`src/rtl/soft_dec_pkg.sv`:
```
// rtl/soft_dec_pkg.sv - shared types and constants for the soft-decision decoder front end
//
// Contents:
//   OUT_W, FRAME_LEN       decoder soft-input width and codeword length
//   SOFT_MAX, SOFT_MIN     representable range of one decoder soft value
//   soft_t                 one decoder soft value
//   asm_state_t            frame assembler states
package soft_dec_pkg;

  localparam int OUT_W     = 6;
  localparam int FRAME_LEN = 8;
  localparam int SOFT_MAX  = 31;
  localparam int SOFT_MIN  = -32;

  typedef logic signed [OUT_W-1:0] soft_t;

  typedef enum logic [0:0] {
    COLLECT = 1'b0,
    HOLD    = 1'b1
  } asm_state_t;

endpackage

```
`src/rtl/soft_quantizer.sv`:
```
// rtl/soft_quantizer.sv - combinational round-and-saturate of one wide soft sample
//
// Ports:
//   d         in   IN_W   signed wide soft sample
//   q         out  OUT_W  rounded, saturated soft value
//   sat_flag  out  1      clamping changed the rounded value
module soft_quantizer #(
  parameter int IN_W  = 8,
  parameter int OUT_W = 6,
  parameter int SHIFT = 2
) (
  input  logic signed [IN_W-1:0]  d,
  output logic signed [OUT_W-1:0] q,
  output logic                    sat_flag
);

  // One guard bit keeps the rounding offset from overflowing the sample.
  localparam int T_W = IN_W + 1;
  localparam logic signed [T_W-1:0] RND   = T_W'(2 ** (SHIFT - 1));
  localparam logic signed [T_W-1:0] T_MAX = T_W'((2 ** (OUT_W - 1)) - 1);
  localparam logic signed [T_W-1:0] T_MIN = T_W'(-(2 ** (OUT_W - 1)));

  logic signed [T_W-1:0] biased;
  logic signed [T_W-1:0] t;

  always_comb begin
    biased   = {d[IN_W-1], d} + RND;
    t        = biased >>> SHIFT;
    q        = t[OUT_W-1:0];
    sat_flag = 1'b0;
    if (t > T_MAX) begin
      q        = T_MAX[OUT_W-1:0];
      sat_flag = 1'b1;
    end else if (t < T_MIN) begin
      q        = T_MIN[OUT_W-1:0];
      sat_flag = 1'b1;
    end
  end

endmodule

```
`src/rtl/soft_frame_assembler.sv`:
```
// rtl/soft_frame_assembler.sv - quantise serial soft samples and pack them into decoder frames
//
// Ports:
//   clk, rst_n     clock, asynchronous active-low reset
//   in_valid       in_data/in_sof valid
//   in_ready       a sample can be accepted this cycle
//   in_data        signed wide soft sample
//   in_sof         sample is index 0 of a new frame
//   frame_valid    frame_data holds a complete frame
//   frame_ready    downstream consumes the frame this cycle
//   frame_data     packed frame, r[k] at bits [k*OUT_W +: OUT_W], r[0] first received
//   sat_cnt        samples clipped by saturation (saturating)
//   drop_cnt       partial frames discarded by resync (saturating)
module soft_frame_assembler
  import soft_dec_pkg::*;
#(
  parameter int IN_W      = 8,
  parameter int OUT_W     = 6,
  parameter int SHIFT     = 2,
  parameter int FRAME_LEN = 8,
  parameter int CNT_W     = 16
) (
  input  logic                       clk,
  input  logic                       rst_n,
  input  logic                       in_valid,
  output logic                       in_ready,
  input  logic [IN_W-1:0]            in_data,
  input  logic                       in_sof,
  output logic                       frame_valid,
  input  logic                       frame_ready,
  output logic [FRAME_LEN*OUT_W-1:0] frame_data,
  output logic [CNT_W-1:0]           sat_cnt,
  output logic [CNT_W-1:0]           drop_cnt
);

  localparam int FW    = FRAME_LEN * OUT_W;
  localparam int IDX_W = (FRAME_LEN > 1) ? $clog2(FRAME_LEN) : 1;
  localparam logic [IDX_W-1:0] LAST = IDX_W'(FRAME_LEN - 1);

  localparam logic [0:0] S_COLLECT = 1'(COLLECT);
  localparam logic [0:0] S_HOLD    = 1'(HOLD);

  logic [0:0]       state_q, state_d;
  logic [IDX_W-1:0] idx_q, idx_d;
  logic [FW-1:0]    asm_q, asm_d;
  logic [FW-1:0]    out_q, out_d;
  logic             fv_q, fv_d;
  logic [CNT_W-1:0] sat_q, sat_d;
  logic [CNT_W-1:0] drop_q, drop_d;

  logic signed [OUT_W-1:0] q;
  logic                    sat_flag;
  logic                    accept;
  logic                    resync;
  logic                    complete;
  logic                    slot_free;
  logic                    load;
  logic [IDX_W-1:0]        wr_idx;

  soft_quantizer #(
    .IN_W (IN_W),
    .OUT_W(OUT_W),
    .SHIFT(SHIFT)
  ) u_quant (
    .d       (in_data),
    .q       (q),
    .sat_flag(sat_flag)
  );

  always_comb begin
    in_ready  = (state_q == S_COLLECT);
    accept    = in_valid && in_ready;
    resync    = accept && in_sof && (idx_q != '0);
    // A resync sample restarts the frame at slot 0.
    wr_idx    = resync ? '0 : idx_q;
    complete  = accept && (wr_idx == LAST);
    slot_free = !fv_q || frame_ready;

    asm_d = asm_q;
    if (accept) begin
      asm_d[wr_idx*OUT_W +: OUT_W] = q;
    end

    // In HOLD no sample is accepted, so asm_d is the held frame.
    load = (complete && slot_free) || ((state_q == S_HOLD) && frame_ready);

    state_d = state_q;
    idx_d   = idx_q;
    if (complete) begin
      idx_d   = '0;
      state_d = slot_free ? S_COLLECT : S_HOLD;
    end else if (accept) begin
      idx_d = wr_idx + IDX_W'(1);
    end else if ((state_q == S_HOLD) && frame_ready) begin
      state_d = S_COLLECT;
    end

    out_d = load ? asm_d : out_q;
    if (load) begin
      fv_d = 1'b1;
    end else if (frame_ready) begin
      fv_d = 1'b0;
    end else begin
      fv_d = fv_q;
    end

    sat_d = sat_q;
    if (accept && sat_flag && (sat_q != '1)) begin
      sat_d = sat_q + CNT_W'(1);
    end
    drop_d = drop_q;
    if (resync && (drop_q != '1)) begin
      drop_d = drop_q + CNT_W'(1);
    end
  end

  always_ff @(posedge clk or negedge rst_n) begin
    if (!rst_n) begin
      state_q <= S_COLLECT;
      idx_q   <= '0;
      asm_q   <= '0;
      out_q   <= '0;
      fv_q    <= 1'b0;
      sat_q   <= '0;
      drop_q  <= '0;
    end else begin
      state_q <= state_d;
      idx_q   <= idx_d;
      asm_q   <= asm_d;
      out_q   <= out_d;
      fv_q    <= fv_d;
      sat_q   <= sat_d;
      drop_q  <= drop_d;
    end
  end

  assign frame_valid = fv_q;
  assign frame_data  = out_q;
  assign sat_cnt     = sat_q;
  assign drop_cnt    = drop_q;

endmodule

```
`config.mk`:
```
export PLATFORM = asap7
export DESIGN_NAME = soft_frame_assembler
export DESIGN_NICKNAME = d
export VERILOG_FILES = /design/src/rtl/soft_dec_pkg.sv /design/src/rtl/soft_quantizer.sv /design/src/rtl/soft_frame_assembler.sv
export SDC_FILE = /design/constraint.sdc
export NUM_CORES = 1
export LEC_CHECK = 0
export BUFFER_PORTS_ARGS = -buffer_cell BUFx2_ASAP7_75t_R
export CORE_MARGIN = 3
export CORE_UTILIZATION = 65
export CORNER = TC
export CTS_BUF_LIST = BUFx2_ASAP7_75t_R
export DETAILED_ROUTE_END_ITERATION = 8
export PLACE_DENSITY = 0.95
export SYNTH_ARGS = -nofsm -noshare
export SYNTH_HDL_FRONTEND = slang
export SYNTH_SLANG_ARGS = --single-unit
```
`constraint.sdc`:
```
# times in ps, capacitances in fF
create_clock -name clk -period 450 [get_ports clk]
set_input_delay 22.5 -clock clk [delete_from_list [all_inputs] [get_ports clk]]
set_output_delay 22.5 -clock clk [all_outputs]
set_load 2 [all_outputs]
```
`asap7_excerpts/config.mk`:
```
# Some lines of asap7/config.mk
# A value set with ?= is a default, which the design's own settings replace.
export DONT_USE_CELLS          = *x1p*_ASAP7* *xp*_ASAP7*
export DONT_USE_CELLS          += SDF* ICG*
export IO_PLACER_H             ?= M4
export IO_PLACER_V             ?= M5
export MIN_ROUTING_LAYER       ?= M2
export MIN_CLK_ROUTING_LAYER   ?= M4
export MAX_ROUTING_LAYER       ?= M7
```
`asap7_excerpts/tech.lef`:
```
# Some lines of asap7/lef/asap7_tech_1x_201209.lef
LAYER M1
  TYPE ROUTING ;
  DIRECTION VERTICAL ;
  PITCH 0.036 ;
  WIDTH 0.018 ;
END M1
LAYER M2
  TYPE ROUTING ;
  DIRECTION HORIZONTAL ;
  WIDTH 0.018 ;
  PITCH 0.045 0.036 ;
END M2
LAYER M3
  TYPE ROUTING ;
  DIRECTION VERTICAL ;
  PITCH 0.036 ;
  WIDTH 0.018 ;
END M3
LAYER M4
  TYPE ROUTING ;
  DIRECTION HORIZONTAL ;
  PITCH 0.048 ;
  WIDTH 0.024 ;
END M4
LAYER M5
  TYPE ROUTING ;
  DIRECTION VERTICAL ;
  PITCH 0.048 ;
  WIDTH 0.024 ;
END M5
LAYER M6
  TYPE ROUTING ;
  DIRECTION HORIZONTAL ;
  PITCH 0.064 ;
  WIDTH 0.032 ;
END M6
LAYER M7
  TYPE ROUTING ;
  DIRECTION VERTICAL ;
  PITCH 0.064 ;
  WIDTH 0.032 ;
  TYPE ROUTING ;
  DIRECTION VERTICAL ;
END M7
# Some lines of asap7/lef/asap7sc7p5t_28_R_1x_220121a.lef
SITE asap7sc7p5t
  CLASS CORE ;
  SIZE 0.054 BY 0.270 ;
END asap7sc7p5t
```
`asap7_excerpts/setRC.tcl`:
```
# Some lines of asap7/setRC.tcl
# Resistance in kohm and capacitance in fF, per um of wire. Final timing uses extracted values instead.
set_layer_rc -layer M2 -resistance 4.62311E-02 -capacitance 1.84542E-01
set_layer_rc -layer M3 -resistance 3.63251E-02 -capacitance 1.53955E-01
set_layer_rc -layer M4 -resistance 2.03083E-02 -capacitance 1.89434E-01
set_layer_rc -layer M5 -resistance 1.93005E-02 -capacitance 1.71593E-01
set_layer_rc -layer M6 -resistance 1.18619E-02 -capacitance 1.76146E-01
set_layer_rc -layer M7 -resistance 1.25311E-02 -capacitance 1.47030E-01
set_wire_rc -signal -resistance 3.23151E-02 -capacitance 1.73323E-01
set_wire_rc -clock -resistance 5.13971E-02 -capacitance 1.44549E-01
```
`asap7_excerpts/cells.lib`:
```
/* Excerpt of the cell library that the flow read, with its values unchanged. It holds, for a
   selection of cell families, the type with the most instances after synthesis. Some cells of the
   worst setup path after synthesis are included. Some of that path's arcs have their delay table,
   with only the index points near the path's slews and loads. Of an arc's conditions, only those
   that set its delay on the path are kept. Units and nominal conditions, the same in each file, are
   given once. Everything else is left out. */
/* asap7/lib/NLDM/asap7sc7p5t_INVBUF_RVT_TT_nldm_220122.lib.gz */
library (asap7sc7p5t_INVBUF_RVT_TT_nldm_211120) {
  delay_model : table_lookup;
  capacitive_load_unit (1,ff);
  leakage_power_unit : "1pW";
  time_unit : "1ps";
  voltage_unit : "1V";
  nom_temperature : 25;
  nom_voltage : 0.7;
  operating_conditions (PVT_0P7V_25C) {
    process : 1;
    temperature : 25;
    voltage : 0.7;
  }
  lu_table_template (delay_template_7x7_x1) {
    variable_1 : input_net_transition;
    variable_2 : total_output_net_capacitance;
  }
  cell (BUFx6f_ASAP7_75t_R) {
    area : 0.1458;
    pin (Y) {
      direction : output;
      function : "A";
      timing () {
        related_pin : "A";
        timing_sense : positive_unate;
        timing_type : combinational;
        cell_rise (delay_template_7x7_x1) {
          index_1 ("40, 80");
          index_2 ("2.88, 5.76, 11.52, 23.04");
          values ( \
            "24.7103, 27.1907, 31.4782, 39.4574", \
            "31.5073, 34.1041, 38.4662, 46.4557" \
          );
        }
      }
    }
    pin (A) {
      direction : input;
      capacitance : 1.20287;
      rise_capacitance : 1.20169;
      fall_capacitance : 1.20287;
    }
  }
  cell (INVx1_ASAP7_75t_R) {
    area : 0.04374;
    leakage_power () {
      value : 51.1588;
    }
    pin (Y) {
      direction : output;
      function : "!A";
    }
    pin (A) {
      direction : input;
      capacitance : 0.619928;
      rise_capacitance : 0.619928;
      fall_capacitance : 0.619647;
    }
  }
}
/* asap7/lib/NLDM/asap7sc7p5t_OA_RVT_TT_nldm_211120.lib.gz */
library (asap7sc7p5t_OA_RVT_TT_nldm_211120) {
  lu_table_template (delay_template_7x7_x1) {
    variable_1 : input_net_transition;
    variable_2 : total_output_net_capacitance;
  }
  cell (OA21x2_ASAP7_75t_R) {
    area : 0.10206;
    leakage_power () {
      value : 177.822;
    }
    pin (Y) {
      direction : output;
      function : "(A1 * B) + (A2 * B)";
    }
    pin (A1) {
      direction : input;
      capacitance : 0.554684;
      rise_capacitance : 0.547145;
      fall_capacitance : 0.554684;
    }
    pin (A2) {
      direction : input;
      capacitance : 0.584891;
      rise_capacitance : 0.583924;
      fall_capacitance : 0.584891;
    }
    pin (B) {
      direction : input;
      capacitance : 0.572654;
      rise_capacitance : 0.572654;
      fall_capacitance : 0.565111;
    }
  }
  cell (OAI21x1_ASAP7_75t_R) {
    area : 0.11664;
    pin (Y) {
      direction : output;
      function : "(!A1 * !A2) + (!B)";
      timing () {
        related_pin : "A1";
        timing_sense : negative_unate;
        timing_type : combinational;
        cell_rise (delay_template_7x7_x1) {
          index_1 ("20, 40");
          index_2 ("2.88, 5.76, 11.52");
          values ( \
            "23.7343, 34.8714, 57.1136", \
            "30.292, 41.7025, 63.7443" \
          );
        }
      }
    }
    pin (A1) {
      direction : input;
      capacitance : 1.1124;
      rise_capacitance : 1.1124;
      fall_capacitance : 1.09705;
    }
    pin (A2) {
      direction : input;
      capacitance : 0.952497;
      rise_capacitance : 0.952497;
      fall_capacitance : 0.952422;
    }
    pin (B) {
      direction : input;
      capacitance : 1.25069;
      rise_capacitance : 1.24855;
      fall_capacitance : 1.25069;
    }
  }
}
/* asap7/lib/NLDM/asap7sc7p5t_SEQ_RVT_TT_nldm_220123.lib */
library (asap7sc7p5t_SEQ_RVT_TT_nldm_220123) {
  lu_table_template (delay_template_7x7) {
    variable_1 : input_net_transition;
    variable_2 : total_output_net_capacitance;
  }
  cell (DFFASRHQNx1_ASAP7_75t_R) {
    area : 0.37908;
    leakage_power () {
      value : 288.555;
    }
    pin (QN) {
      direction : output;
      function : "IQN";
      timing () {
        related_pin : "CLK";
        timing_sense : non_unate;
        timing_type : rising_edge;
        cell_fall (delay_template_7x7) {
          index_1 ("5, 10");
          index_2 ("2.88, 5.76");
          values ( \
            "67.2161, 80.6453", \
            "68.9454, 82.3745" \
          );
        }
      }
    }
    pin (CLK) {
      direction : input;
      capacitance : 0.462899;
      rise_capacitance : 0.462899;
      fall_capacitance : 0.461096;
    }
    pin (D) {
      direction : input;
      capacitance : 0.561679;
      rise_capacitance : 0.561679;
      fall_capacitance : 0.558755;
    }
    pin (RESETN) {
      direction : input;
      capacitance : 0.73979;
      rise_capacitance : 0.73979;
      fall_capacitance : 0.737324;
    }
    pin (SETN) {
      direction : input;
      capacitance : 1.07945;
      rise_capacitance : 1.07724;
      fall_capacitance : 1.07945;
    }
    ff (IQN,IQNN) {
      clear : "!SETN";
      clocked_on : "CLK";
      next_state : "!D";
      preset : "!RESETN";
    }
  }
}
/* asap7/lib/NLDM/asap7sc7p5t_SIMPLE_RVT_TT_nldm_211120.lib.gz */
library (asap7sc7p5t_SIMPLE_RVT_TT_nldm_211120) {
  lu_table_template (delay_template_7x7_x1) {
    variable_1 : input_net_transition;
    variable_2 : total_output_net_capacitance;
  }
  cell (NAND2x1_ASAP7_75t_R) {
    area : 0.08748;
    leakage_power () {
      value : 91.2355;
    }
    pin (Y) {
      direction : output;
      function : "(!A) + (!B)";
    }
    pin (A) {
      direction : input;
      capacitance : 0.990183;
      rise_capacitance : 0.990183;
      fall_capacitance : 0.953971;
    }
    pin (B) {
      direction : input;
      capacitance : 0.990331;
      rise_capacitance : 0.988843;
      fall_capacitance : 0.990331;
    }
  }
  cell (OR4x1_ASAP7_75t_R) {
    area : 0.10206;
    pin (Y) {
      direction : output;
      function : "(A) + (B) + (C) + (D)";
      timing () {
        related_pin : "A";
        timing_sense : positive_unate;
        timing_type : combinational;
        cell_fall (delay_template_7x7_x1) {
          index_1 ("40, 80, 160");
          index_2 ("1.44, 2.88");
          values ( \
            "44.657, 51.1899", \
            "53.5045, 60.4767", \
            "66.7744, 73.6248" \
          );
        }
      }
    }
    pin (A) {
      direction : input;
      capacitance : 0.596175;
      rise_capacitance : 0.596175;
      fall_capacitance : 0.592498;
    }
    pin (B) {
      direction : input;
      capacitance : 0.551855;
      rise_capacitance : 0.541074;
      fall_capacitance : 0.551855;
    }
    pin (C) {
      direction : input;
      capacitance : 0.547777;
      rise_capacitance : 0.537029;
      fall_capacitance : 0.547777;
    }
    pin (D) {
      direction : input;
      capacitance : 0.567232;
      rise_capacitance : 0.554792;
      fall_capacitance : 0.567232;
    }
  }
  cell (XNOR2x1_ASAP7_75t_R) {
    area : 0.17496;
    pin (Y) {
      direction : output;
      function : "(A * B) + (!A * !B)";
      timing () {
        related_pin : "B";
        timing_sense : positive_unate;
        timing_type : combinational;
        when : "A";
        cell_rise (delay_template_7x7_x1) {
          index_1 ("10, 20");
          index_2 ("0.72, 1.44");
          values ( \
            "20.511, 22.589", \
            "22.8288, 24.8575" \
          );
        }
      }
    }
    pin (A) {
      direction : input;
      capacitance : 1.51956;
      rise_capacitance : 1.48636;
      fall_capacitance : 1.51956;
    }
    pin (B) {
      direction : input;
      capacitance : 1.51635;
      rise_capacitance : 1.50544;
      fall_capacitance : 1.51635;
    }
  }
}
```
# Yosys cells after proc, flatten, opt, wreduce, memory -nomap -nowiden
# Index checks and enable logic that the tools add are counted.
# W data, S select, Z words.
# op_classes
add_sub_neg	5
mul	1
div	0
n_lt_le_gt_ge	2
n_eq_ne	4
shift	2
mux	15
bitwise_logic	1
n_reduce_logical	17
# op_table
operator	n
$bwmux W48	1
$mux W48	1
$shift A6 B34 Y48 const A	1
$shiftx A6 B34 Y48	1
$neg A6 Y34	1
$add A16 B1 Y16 const B	2
$ne A16 B16 Y1 const B	2
$mux W6	2
$add A8 B3 Y9 const B	1
$logic_and A1 B1 Y1	9
$mux W3	3
$mux W1	8
$gt A7 B6 Y1 const B	1
$lt A7 B6 Y1 const B	1
$reduce_bool A2 Y1	3
$mul A3 B2 Y5 const B	1
$add A3 B1 Y3 const B	1
$eq A3 B3 Y1 const B	1
$reduce_bool A3 Y1	1
$logic_or A1 B1 Y1	2
$ne A2 B1 Y1 const B	1
$reduce_and A2 Y1	1
$logic_not A1 Y1	1
$not A1 Y1	1
# totals
register_bits	133
latch_bits	0
ram_bits	0
rom_bits	0
input_bits	13
word_cells	54
memories	0

# Depth between registers and ports, before layout
# logic_depth
depth_word	10
ltp_mapped	8
ltp_nobuf	5

# By module
# A second synthesis with hierarchy kept.
# unflattened
cells_unflattened	621
hier_area_um2	93.035
# by_module_without_submodules
module	n_inst	cells_each	area_per_inst_um2	seq_area_each_um2
soft_frame_assembler	1	601	90.731	50.418
soft_quantizer	1	20	2.304	0.000

# Worst setup path before layout
# Ideal clock, no wire load.
# synth_path
kind	flip-flop to flip-flop
from	reg sat_q[7] (netlist: sat_cnt[7])
to	reg sat_q[11] (netlist: sat_cnt[11])
t_arrival_ps	290.1
t_required_ps	422.9
slack_ps	132.8
stages_incl_launch_ff	7
path_cell_list	DFFASRHQNx1 -> OR4x1 -> OR5x1 -> OAI21x1 -> BUFx6f -> OR3x1 -> XNOR2x1
# synth_via
elab_chain_cells	2
# synth_rtl
element	line	text
from (decl)	soft_frame_assembler.sv:48	logic [CNT_W-1:0] sat_q, sat_d;
from (signal assigned)	soft_frame_assembler.sv:132	sat_q <= sat_d;
branches (longest 2 deep; another with $add A16 B1 Y16)	--	
# Several ways; the timed one is not identified.
# A chain may end at the register's enable or synchronous reset.

# Worst setup path in the final report
# layout_path
from	reg idx_q[2]
to	reg out_q[9] (netlist: frame_data[9])
# layout_via
elab_chain_cells	8
# layout_rtl
element	line	text
from (decl)	soft_frame_assembler.sv:44	logic [IDX_W-1:0] idx_q, idx_d;
from (signal assigned)	soft_frame_assembler.sv:128	idx_q <= idx_d;
$reduce_bool A3 Y1	soft_frame_assembler.sv:73	resync = accept && in_sof && (idx_q != '0);
$logic_and A1 B1 Y1	soft_frame_assembler.sv:73	
$mux W3 *	soft_frame_assembler.sv:75	wr_idx = resync ? '0 : idx_q;
$mul A3 B2 Y5	soft_frame_assembler.sv:81	asm_d[wr_idx*OUT_W +: OUT_W] = q;
$neg A6 Y34	soft_frame_assembler.sv:81	
$shiftx A6 B34 Y48 or $shift A6 B34 Y48 (tied branches)	soft_frame_assembler.sv:81	
$bwmux W48	soft_frame_assembler.sv:81	
$mux W48	soft_frame_assembler.sv:80	if (accept) begin
to (signal assigned)	soft_frame_assembler.sv:130	out_q <= out_d;
to (decl)	soft_frame_assembler.sv:46	logic [FW-1:0] out_q, out_d;
# Mark *: on every way between the ends. The rest lies on a longest branch, timed or not.

# The excerpt's cells in the synthesized netlist
# synth_cells_by_type
cell	n	total_area_um2
DFFASRHQNx1	133	50.418
INVx1	92	4.024
NAND2x1	69	6.036
OA21x2	66	6.736
OAI21x1	14	1.633
OR4x1	13	1.327
XNOR2x1	11	1.925
BUFx6f	2	0.292
types not in the excerpt (28)	234	24.217
all cells	634	96.607

# Worst setup path after synthesis, arc by arc
# Ideal clock, no wire load.
# synth_path_start
kind	flip-flop to flip-flop
launch_clk_at_ps	0.0
# synth_arcs
cell	arc	edge_in_out	in_slew_ps	fanout	output_load_fF	cell_delay_ps
DFFASRHQNx1	CLK to QN	rise to fall	0.0	6	4.23	71.8
OR4x1	A to Y	fall to fall	46.8	5	2.74	52.1
OR5x1	E to Y	fall to fall	28.2	4	3.50	64.1
OAI21x1	A1 to Y	fall to rise	35.5	5	3.37	30.8
BUFx6f	A to Y	rise to rise	40.7	10	7.17	28.4
OR3x1	C to Y	rise to rise	15.7	1	1.51	21.2
XNOR2x1	B to Y	rise to rise	17.1	1	0.56	21.7
# synth_path_end
t_arrival_ps	290.1
t_required_ps	422.9
slack_ps	132.8

==> metrics.cfg <==
[sta]
setup_tns_ps=0
rsz0062_at_grt=no
finalHoldViolCount=0
fin_skew_ps=6.97
slew_viol_final=0
min_period_ps=386
clock.fmax_ghz=2.59
worst_pin_slew_ps=167
hold_ws_ps=9.49
relSlewSlack=0.478
setup_viol=0
finalCritPeriodShare=0.858

[route]
drcViolationCount=0
detail_route.vias_per_cell=6.93
first_iter_violations=208
first_pass_iters=6
vias=6663
postRouteAntennaNets=0
avgRoutedWirePerCell_um=2.12
finalWirelength_mm=2.04

[floorplanning]
die-area_um2=331
die_w_um=18.2
num_io_pins=95
die_y_um=18.2
initial_core_util=0.669
rows=44
design.core.area_um2=144

[final_layout]
design_area_um2=113
final_core_util=0.781
syn2layout_area_growth_pct=16.6
drive_gt1_frac=0.322
nets=876
diodes=0

[synth]
synth_simple_gate_area_share=0.206
netlist_area_um2=96.6
synth_seq_area_share=0.522
yosysMostFrequentCell=DFFASRHQNx1
ys_types=36
synth_common_cells=DFFASRHQNx1 (133), INVx1 (92), NAND2x1 (69)
synth.top_cell.area_share=0.522
synthAdderAreaFrac=0
async_reset_ff_frac=1.00
synth_comb_area_leader=simple AND/OR/NAND/NOR gates
ys_warn_count=1
synth-main-ff-cell=DFFASRHQNx1
synth-compound-area-share=0.160
synth_xor_area_frac=0.0448
yosys_register_bits=133
netlist.top_cell.by_area=DFFASRHQNx1
synth.avg_cell_area_um2=0.152
synthCells=634
synthTopCellsByArea=DFFASRHQNx1 (52%), OA21x2 (7.0%), NAND2x1 (6.2%)

[clocking]
clk_pin_slew_ps=32
htreeDepth=4
cts.sinks=133
cts_buffer_depth=2
tritoncts=done
clock-root-buffer=BUFx2
clock_latency_ps=82
cts_made_buffers=17

[placed_design]
io_buffers=93
gp_congestion=0.604
hpwl_mm=1.53
place_area_um2=110

[status]
status=finished clean

[worst_setup_path]
crit_fanout=52
crit_required_ps=514
cp-start-kind=flop
cpMaxStageDelayCell=DFFASRHQNx1
crit_family=simple AND/OR/NAND/NOR gates
arrival_ps=450
cpPeakStageDelay_ps=110
worstSetupEndpointType=flop
crit_buf_inv=1
cp_cell_sequence=NOR2x1 > AND3x1 > AOI22x1 > BUFx6f > NAND2x1 > OA21x2
worstSetupPathType=reg2reg

[global_route]
grt_pass1_wl_mm=3.15
gr-usage-all-layers=0.0739
grt_max_degree=73
overflow=0
grt_pass1_vias=6196

[power]
leakage_nw=77.5
powerDensity_nw_per_um2=11200
max-vdd-ir-drop_v=0.00313

[worst_hold_path]
min_path_type=in2async

[job]
maxCapViolations=0

==> layout by cell type, fill, tap and decap left out, types with 5 or more instances in the layout <==
master / count
AO31x2: 5
TIEHIx1: 133
INVx1: 92
OR4x2: 7
NOR2x1: 16
OAI21x1: 14
OA21x2: 66
BUFx2: 121
OR5x1: 7
DFFASRHQNx1: 133
INVx2: 8
NAND2x1: 69
OR2x2: 9
AND3x1: 16
AND4x1: 13
XNOR2x1: 11
AOI21x1: 8
AND2x2: 32
AO21x1: 33
OR4x1: 13
XNOR2x2: 11
OR3x1: 20
==> cells by family after synthesis <==
group,after synthesis
buffers and inverters,122
DFF,133
other,1
and+or+nand+nor,211
AOI/OAI and AO/OA,141
xor gates and xnor gates,26
==> worst reg2reg max path, stage delays in order, from the launching register on <==
cell and delay (ps):
DFFASRHQNx1 110, NOR2x1 54, AND3x1 58, AOI22x1 24, BUFx6f 33, NAND2x1 65, OA21x2 26
==> per-layer routing <==
layer | share of wire | track usage | wire length, um | up-vias
M3 | 0.51 | 0.155 | 1030 | 542
M4 | 0.16 | 0.0458 | 326 | 85
M7 | 0.0015 | 0 | 3 | -
M1 | - | - | - | 2404
M5 | 0.037 | 0.0224 | 76 | 4
M6 | 0 | 0 | 0 | 2
M2 | 0.29 | 0.138 | 599 | 3626
==> repair_timing <==
action	CTS	global route
hold buffers	9	1
setup buffers	0	0
endpoints found under the hold margin	70	1
endpoints found under the setup margin	0	0
==> registers in the layout (all words and copies together), names as in the netlist <==
signal and cells:
idx_q 3, frame_data 48, sat_cnt 16, drop_cnt 16, asm_q 48, state_q 1
frame_valid 1
==> path summary, 6_finish.rpt <==
path | start | end | slack [ps] | depth (start not counted)
max | idx_q[2] | frame_data[9] | 64 | 6
min | rst_n | frame_data[8] | 9 | 5
max reg2reg | idx_q[2] | frame_data[9] | 64 | 6
min reg2reg | frame_data[34] | frame_data[34] | 55 | 1
max in group asynchronous | rst_n | idx_q[0] | 383 | 5
min in group clk | in_data[7] | asm_q[35] | 12 | 5
==> power by group <==
part | total [mW] | switching, mW | internal (mW)
clock network | 0.165 | 0.116 | 0.0494
registers | 0.586 | 0.0805 | 0.506
logic | 0.510 | 0.255 | 0.254
==> final cells by class <==
type                    count  area, um^2
well taps                  88        2.57
inverters                  92        4.02
clock buffers              20        1.46
tie cells                 133        5.82
repair buffers            108        8.19
multi-input cells         378        39.7
flip-flops and latches    133        50.4
clock inverters             9       0.539
fillers                   686        31.7
==> through the flow <==
| stage | std cells | power (mW) | setup slack (ps) |
|---|---|---|---|
| 3_5_place_dp | 922 | 1.11 | 89.5 |
| 3_3_place_gp | 922 | 1.09 | 94.3 |
| 6_report | 961 | 1.26 | 64.0 |
| 2_1_floorplan | 766 | 0.977 | 133 |
| 5_1_grt | 961 | 1.31 | 65.2 |
| 4_1_cts | 960 | 1.27 | 84.3 |
No activity file was read; power rests on OpenSTA's default activity.
